[config.mk]
export PLATFORM = ihp-sg13g2
export DESIGN_NAME = tcu_fedp_sequencer
export DESIGN_NICKNAME = d
export VERILOG_FILES = /design/src/rtl/tcu_fedp_sequencer.sv
export SDC_FILE = /design/constraint.sdc
export NUM_CORES = 1
export LEC_CHECK = 0
export BUFFER_PORTS_ARGS = -buffer_cell sg13g2_buf_2
export CELL_PAD_IN_SITES_DETAIL_PLACEMENT = 1
export CELL_PAD_IN_SITES_GLOBAL_PLACEMENT = 1
export CORE_MARGIN = 22
export CORE_UTILIZATION = 27
export CTS_BUF_LIST = sg13g2_buf_2 sg13g2_buf_4 sg13g2_buf_8
export DETAILED_ROUTE_END_ITERATION = 10
export PLACE_DENSITY = 0.92
export SLEW_MARGIN = 25
export SYNTH_ARGS = -nofsm -noshare
export SYNTH_HDL_FRONTEND = slang
export SYNTH_SLANG_ARGS = --single-unit
[constraint.sdc]
create_clock -name clk -period 1.3 [get_ports clk]
set_input_delay 0.26 -clock clk [delete_from_list [all_inputs] [get_ports clk]]
set_output_delay 0.26 -clock clk [all_outputs]
set_load 0.005 [all_outputs]
[src/rtl/tcu_fedp_sequencer.sv]
// tcu_fedp_sequencer: issue-side controller chaining FEDP k-chunk results.
// Optional TCU_FEDP_SEQ_PERF_EN adds busy / operand-stall perf counters.
module tcu_fedp_sequencer #(
  parameter int N         = 2,
  parameter int LATENCY   = 4,
  parameter int MAX_STEPS = 8,
  parameter int ID_W      = 8,
  parameter int MASK_W    = 8,
  localparam int STEPS_W  = $clog2(MAX_STEPS + 1)
) (
  input  logic                clk,
  input  logic                reset_n,
  input  logic                req_valid,
  output logic                req_ready,
  input  logic [3:0]          req_fmt_s,
  input  logic [3:0]          req_fmt_d,
  input  logic [STEPS_W-1:0]  req_steps,
  input  logic [31:0]         req_c_init,
  input  logic [ID_W-1:0]     req_id,
  input  logic                op_valid,
  output logic                op_ready,
  input  logic [N*32-1:0]     op_a_row,
  input  logic [N*32-1:0]     op_b_col,
  input  logic [MASK_W-1:0]   op_vld_mask,
  output logic                fedp_enable,
  output logic [MASK_W-1:0]   fedp_vld_mask,
  output logic [3:0]          fedp_fmt_s,
  output logic [3:0]          fedp_fmt_d,
  output logic [N*32-1:0]     fedp_a_row,
  output logic [N*32-1:0]     fedp_b_col,
  output logic [31:0]         fedp_c_val,
  input  logic [31:0]         fedp_d_val,
  output logic                rsp_valid,
  input  logic                rsp_ready,
  output logic [31:0]         rsp_d_val,
  output logic [ID_W-1:0]     rsp_id
`ifdef TCU_FEDP_SEQ_PERF_EN
  ,
  output logic [31:0]         perf_busy_cycles,
  output logic [31:0]         perf_op_stall_cycles
`endif
);

  localparam int CNT_W = $clog2(LATENCY + 1);

  localparam logic [1:0] S_IDLE  = 2'd0;
  localparam logic [1:0] S_ISSUE = 2'd1;
  localparam logic [1:0] S_WAIT  = 2'd2;
  localparam logic [1:0] S_RSP   = 2'd3;

  localparam logic [STEPS_W-1:0] MAX_S =
    STEPS_W'(MAX_STEPS);
  localparam logic [CNT_W-1:0] LAT_C =
    CNT_W'(LATENCY);

  if (LATENCY < 1) begin : g_lat_check
    $error("LATENCY must be >= 1");
  end

  logic [1:0]         state;
  logic [3:0]         fmt_s_r;
  logic [3:0]         fmt_d_r;
  logic [ID_W-1:0]    id_r;
  logic [STEPS_W-1:0] steps_left;
  logic [31:0]        acc_r;
  logic [CNT_W-1:0]   wait_cnt;

  logic is_idle;
  logic is_issue;
  logic is_wait;
  logic is_rsp;
  logic issue;
  logic last_wait;
  logic last_step;

  // State decode and per-cycle qualifiers.
  always_comb begin
    is_idle   = (state == S_IDLE);
    is_issue  = (state == S_ISSUE);
    is_wait   = (state == S_WAIT);
    is_rsp    = (state == S_RSP);
    issue     = is_issue & op_valid;
    last_wait = is_wait & (wait_cnt == CNT_W'(1));
    last_step = (steps_left == STEPS_W'(1));
  end

  // Control FSM: accept, issue one chunk, wait out the pipe, respond.
  always_ff @(posedge clk or negedge reset_n) begin
    if (!reset_n) begin
      state <= S_IDLE;
    end else begin
      unique case (1'b1)
        is_idle: begin
          if (req_valid) begin
            if (req_steps == '0) state <= S_RSP;
            else                 state <= S_ISSUE;
          end
        end
        is_issue: begin
          if (op_valid) state <= S_WAIT;
        end
        is_wait: begin
          if (last_wait) begin
            if (last_step) state <= S_RSP;
            else           state <= S_ISSUE;
          end
        end
        is_rsp: begin
          if (rsp_ready) state <= S_IDLE;
        end
        default: state <= S_IDLE;
      endcase
    end
  end

  // Job context latched at acceptance.
  always_ff @(posedge clk or negedge reset_n) begin
    if (!reset_n) begin
      fmt_s_r <= '0;
      fmt_d_r <= '0;
      id_r    <= '0;
    end else if (is_idle && req_valid) begin
      fmt_s_r <= req_fmt_s;
      fmt_d_r <= req_fmt_d;
      id_r    <= req_id;
    end
  end

  // Accumulator chain and remaining-step count.
  always_ff @(posedge clk or negedge reset_n) begin
    if (!reset_n) begin
      acc_r      <= '0;
      steps_left <= '0;
    end else if (is_idle && req_valid) begin
      acc_r      <= req_c_init;
      steps_left <= req_steps;
    end else if (last_wait) begin
      acc_r      <= fedp_d_val;
      steps_left <= steps_left - 1'b1;
    end
  end

  // Pipe-depth countdown; cleared on reset so no stale capture.
  always_ff @(posedge clk or negedge reset_n) begin
    if (!reset_n) begin
      wait_cnt <= '0;
    end else if (issue) begin
      wait_cnt <= LAT_C;
    end else if (is_wait) begin
      wait_cnt <= wait_cnt - 1'b1;
    end
  end

  // Output drive: handshakes, FEDP operands, response.
  always_comb begin
    req_ready     = is_idle;
    op_ready      = is_issue;
    fedp_enable   = is_issue | is_wait;
    fedp_vld_mask = issue ? op_vld_mask : '0;
    fedp_a_row    = is_issue ? op_a_row : '0;
    fedp_b_col    = is_issue ? op_b_col : '0;
    fedp_c_val    = acc_r;
    fedp_fmt_s    = fmt_s_r;
    fedp_fmt_d    = fmt_d_r;
    rsp_valid     = is_rsp;
    rsp_d_val     = is_rsp ? acc_r : '0;
    rsp_id        = is_rsp ? id_r : '0;
  end

`ifdef TCU_FEDP_SEQ_PERF_EN
  // Saturating busy and operand-starvation counters.
  always_ff @(posedge clk or negedge reset_n) begin
    if (!reset_n) begin
      perf_busy_cycles     <= '0;
      perf_op_stall_cycles <= '0;
    end else begin
      if (!is_idle && perf_busy_cycles != '1)
        perf_busy_cycles <= perf_busy_cycles + 1'b1;
      if (is_issue && !op_valid &&
          perf_op_stall_cycles != '1)
        perf_op_stall_cycles <=
          perf_op_stall_cycles + 1'b1;
    end
  end
`endif

  steps_legal: assert property (
    @(posedge clk) disable iff (!reset_n)
    (is_idle && req_valid) |-> (req_steps <= MAX_S)
  ) else $error("req_steps exceeds MAX_STEPS");

endmodule

Word level (Yosys, flattened, before mapping)
Index checks and enable logic that the tools add are counted.
{ "op_classes": {"muxes": 18, "add_sub_neg": 2, "reduce_logical": 6, "n_eq_ne": 9, "bitwise": 3} }
{ "ops": {"columns": ["op", "n"], "rows": [
  ["$mux W64", 2],
  ["$mux W32", 3],
  ["$mux W8", 2],
  ["$mux W2", 6],
  ["$mux W4", 2],
  ["$pmux W2 S4", 1],
  ["$mux W3", 2],
  ["$ne A2 B2 Y1 const B", 3],
  ["$eq A2 B2 Y1 const B", 2],
  ["$eq A4 B1 Y1 const B", 1],
  ["$logic_not A4 Y1", 1],
  ["$reduce_and A4 Y1", 1],
  ["$reduce_bool A2 Y1", 2],
  ["$sub A4 B1 Y4 const B", 1],
  ["$eq A3 B1 Y1 const B", 1],
  ["$sub A3 B1 Y3 const B", 1],
  ["$and A1 B1 Y1", 2],
  ["$eq A2 B1 Y1 const B", 1],
  ["$logic_not A2 Y1", 1],
  ["$ne A2 B1 Y1 const B", 1],
  ["$logic_and A1 B1 Y1", 1],
  ["$or A1 B1 Y1", 1]
]} }
{ "totals": {"reg_bits": 57, "elab_cells": 45} }

Longest topological paths before layout
{ "logic_depth": {"word_depth": 4, "ltp_mapped": 8} }

Least setup slack after synthesis
OpenSTA, ideal clock, no wires.
{ "synth_timing": {"kind": "register -> register", "startpoint": "reg state[1]", "endpoint": "reg acc_r[0] (netlist: fedp_c_val[0])", "arrival_time_ps": 982, "stages_incl_launch_ff": 8, "slack_ps": 197, "period_less_slack_ps": 1103, "setup_ps": 122, "t_required_ps": 1178, "n_path_buf": 3, "path_cell_list": "dfrbpq_1 > buf_16 > nor2_1 > and2_1 > buf_8 > buf_8 > mux2_1 > mux2_1"} }
{ "synth_via": {"elab_chain_cells": 3} }
{ "synth_rtl": {"columns": ["item", "line_no", "source"], "rows": [
  ["from (decl)", "60", "logic [1:0] state;"],
  ["from (signal assigned)", "90", "state <= S_IDLE;"],
  ["from (signal assigned)", "95", "if (req_steps == '0) state <= S_RSP;"],
  ["from (signal assigned)", "96", "else state <= S_ISSUE;"],
  ["$logic_not A2 Y1 *", "78", "is_idle = (state == S_IDLE);"],
  ["net req_ready", "14", "output logic req_ready,"],
  ["$logic_and A1 B1 Y1 *", "134", "end else if (is_idle && req_valid) begin"],
  ["$mux W32 / $reduce_bool A2 Y1 (equally long branches)", null, null],
  ["to (signal assigned)", "135", "acc_r <= req_c_init;"],
  ["to (signal assigned)", "138", "acc_r <= fedp_d_val;"],
  ["to (decl)", "65", "logic [31:0] acc_r;"]
]} }
The timed path passes the listed nets; every way through them passes the cells marked *.
A chain may end at the register's enable or synchronous reset.

Final worst setup path
{ "layout_timing": {"startpoint": "reg state[0]", "endpoint": "out fedp_b_col[16]"} }
{ "layout_via": {"elab_chain_cells": 2} }
{ "layout_rtl": {"columns": ["item", "line_no", "source"], "rows": [
  ["$eq A2 B1 Y1", "79", "is_issue = (state == S_ISSUE);"],
  ["$mux W64", "161", "fedp_b_col = is_issue ? op_b_col : '0;"],
  ["to (decl)", "30", "output logic [N*32-1:0] fedp_b_col,"]
]} }
No other way between the ends.

==> results.cfg <==
[yosys]
syn_area_per_cell_sq_um = 16.9
syn_nets = 630
yosys_most_used_dff = dfrbpq_1
ys_seq_elements = 57
synth_cells = 405
netlist_area_sq_um = 6850
synth_cell_types = 28
synth-seq-area-share_pct = 40.7
ys_top_cells_by_area = dfrbpq_1 (41%), and2_1 (24%), mux2_1 (21%), buf_8 (3.4%), buf_2 (1.3%)
ys_warn_count = 1
synth.largest_area_cell = dfrbpq_1
yosysTopAreaCellShare_pct = 40.7

[run_status]
violations = fanout limit
status = finished, violations left

[setup_path]
path_class = reg -> out
slowest_delay_ns = 0.19
critPathSlowestCell = dfrbpq_2
worstPathMaxFanout = 8
end_kind = output port
required_ns = 1.04
cp.arrival_ns = 1.02
cp_num_buf_inv = 4
cp_top_family = buffers and inverters
cp_num_cells = 6
crit_path_start_kind = flip-flop
crit_chain = nor2b_2, buf_8, buf_8, buf_2, and2_1, buf_2
rr_worst_depth = 7

[layout]
drive_gt1_share_pct = 57.1
final-seq-area_sq_um = 2800
nets = 1139
multi_input_comb_area_sq_um = 3610
areaGrowthSynthToFinish_pct = 80.2
diodes = 0
num-fill-cells = 1741
fin_area_sq_um = 12400

[clocking]
cts_max_level = 4
clock_latency_ns = 0.23
path_clk_slew_ns = 0.03
clock_path_buffers = 2
cts_num_sinks = 57
clock-root-buffer = buf_8
cts_made_buffers = 17
ctsHoldBuffers = 0
cts_tree = built

[die]
dieWidth_um = 203
taps = 0
rows = 41
io_pins = 445
start_util_pct = 27.8
core_area_sq_um = 24600
die_h_um = 203
fp.dieArea_sq_um = 41300

[sta]
min_period_ns = 1.28
fin_worst_skew_ns = 0.00579
slew_viol_final = 0
fin_crit_sh_pct = 98.6
slew_headroom_pct = 90.5
final-hold-violation-count = 0
setup_violations = 0
tightestPinTransition_ns = 0.238
fin_ws_ns = 0.0186
fanout_violations = 1
max_freq_mhz = 780
rsz0062_at_grt = true

[pwr]
peakVddDrop_mv = 20.4
swShare_pct = 28.9
power_density_nw_per_um2 = 944
p_comb_share_pct = 52.2
cellLeakagePower_uw = 0.795
internal-power_uw = 8290
finalPower_uw = 11700
clockPowerShare_pct = 12.9
seqPwrFrac_pct = 34.8
p_sw_uw = 3370

[global_routing]
antenna_found_initial = 0
grt_max_degree = 17
grtUsageTotal_pct = 11.0
grt_pass1_wl_um = 47500
overflow = 0
grt_pass1_vias = 5013

[detailed_routing]
ant_nets = 0
dr.pass1.iters = 4
drc = 0
via_per_inst = 5.04
wire_per_inst_um = 39.4
drt-total-wl_um = 36200
dr.first_iter.drc_count = 184
num_vias = 4631

[placed_design]
globalplace.congestion = 0.753
port_buffers = 444
dpl_cell_area_sq_um = 11100
dpl.hpwl_um = 31600
dp_slack_ns = 0.0797

[worst_hold_path]
min_path_cells = 2
min_path_type = in -> reg

[job]
max_cap_violations = 0
[registers in the layout, summed over array words and instances, names as in the netlist]
register / flops
fedp_fmt_s: 4
state: 2
id_r: 8
fedp_c_val: 32
steps_left: 4
wait_cnt: 3
fedp_fmt_d: 4
[cell type report]
cell class              instances  share of cell area [%]
inverters                       3                   0.132
clock inverters                 7                   0.308
multi-input cells             312                    29.2
clock buffers                  17                    3.25
flip-flops and latches         57                    22.6
repair buffers                523                    44.5
[layer usage]
metal / GRT usage, % / wire length [um] / vias up / share of wire (%)
Metal1: - / - / 2389 / -
Metal3: 20.4 / 18800 / 46 / 52
Metal5: 0 / 11 / - / 0.030
Metal4: 0.224 / 410 / 2 / 1.1
Metal2: 23.7 / 17000 / 2194 / 47
[cell usage in the layout (no fill, tap or decap), types with 3 or more instances in the layout]
cell	count
and2_2	6
a22oi_1	3
nand3_1	6
dfrbpq_1	55
o21ai_1	4
nand2_1	7
buf_2	456
buf_16	14
and2_1	173
nand2b_1	6
mux2_1	79
buf_8	37
nor2b_1	3
buf_1	31
nor2_1	4
inv_1	10
[stage by stage]
step | utilization (%) | TNS (ns) | hold slack (ns) | cells
after CTS | 47.0 | -0.102 | 0.213 | 911
after detailed placement | 44.9 | 0 | 0.309 | 885
final | 50.2 | 0 | 0.223 | 919
after global placement | 44.9 | 0 | 0.308 | 885
after global routing | 50.2 | -5.95 | 0.199 | 919
after floorplan | - | 0 | 0.298 | 405
[worst reg2reg max path: cells and delay by family, from the launching register on]
family / cells / stage delay, ns
buffers and inverters: 3 / 0.33
multiplexers: 2 / 0.32
AND/OR/NAND/NOR: 2 / 0.24
flip-flops: 1 / 0.19
[Yosys cell counts, types with 2 or more instances]
library cell	n
nand2_2	2
or2_1	2
buf_8	10
and2_1	179
inv_1	3
nand2_1	7
dfrbpq_1	57
mux2_1	79
nor2_1	5
nand4_1	2
nor2b_1	4
nor4_1	2
a22oi_1	3
mux2_2	2
buf_1	12
nand2b_1	6
a21oi_1	2
buf_2	10
nand3_1	6
o21ai_1	4
[path summary, 6_finish.rpt]
path / from / endpoint / slack [ns]
setup / recovery: state[0] / fedp_b_col[16] / 0.02
hold / removal: req_id[3] / id_r[3] / 0.22
setup reg to reg: state[0] / fedp_c_val[31] / 0.09
hold reg to reg: id_r[1] / id_r[1] / 0.32
max in group asynchronous: reset_n / fedp_c_val[23] / 0.59
min in group asynchronous: reset_n / fedp_c_val[9] / 0.28
[power by group through the flow]
stage,clock (uW),combinational (uW),sequential [uW]
after floorplan,0,2570,3900
after global placement,0,4830,4020
after detailed placement,0,4960,4060
after CTS,1520,5100,4050
after global routing,1600,6510,4140
final,1510,6090,4060
[what timing repair did]
item,4_1_cts,5_1_grt
setup endpoints to repair,161,192
pin swaps,0,66
setup buffers,2,8
gates resized for setup,20,67
[cell families (layout without fill, tap and decap cells)]
kind of cell	count (synthesis)	after routing	synth area share, %
multiplexers	81	81	21.5
AO/OA/AOI/OAI	11	11	1.67
buffers and inverters	36	550	6.94
AND/OR/NAND/NOR	220	220	29.2
flip-flops	57	57	40.7
No activity file was read; power rests on OpenSTA's default activity.
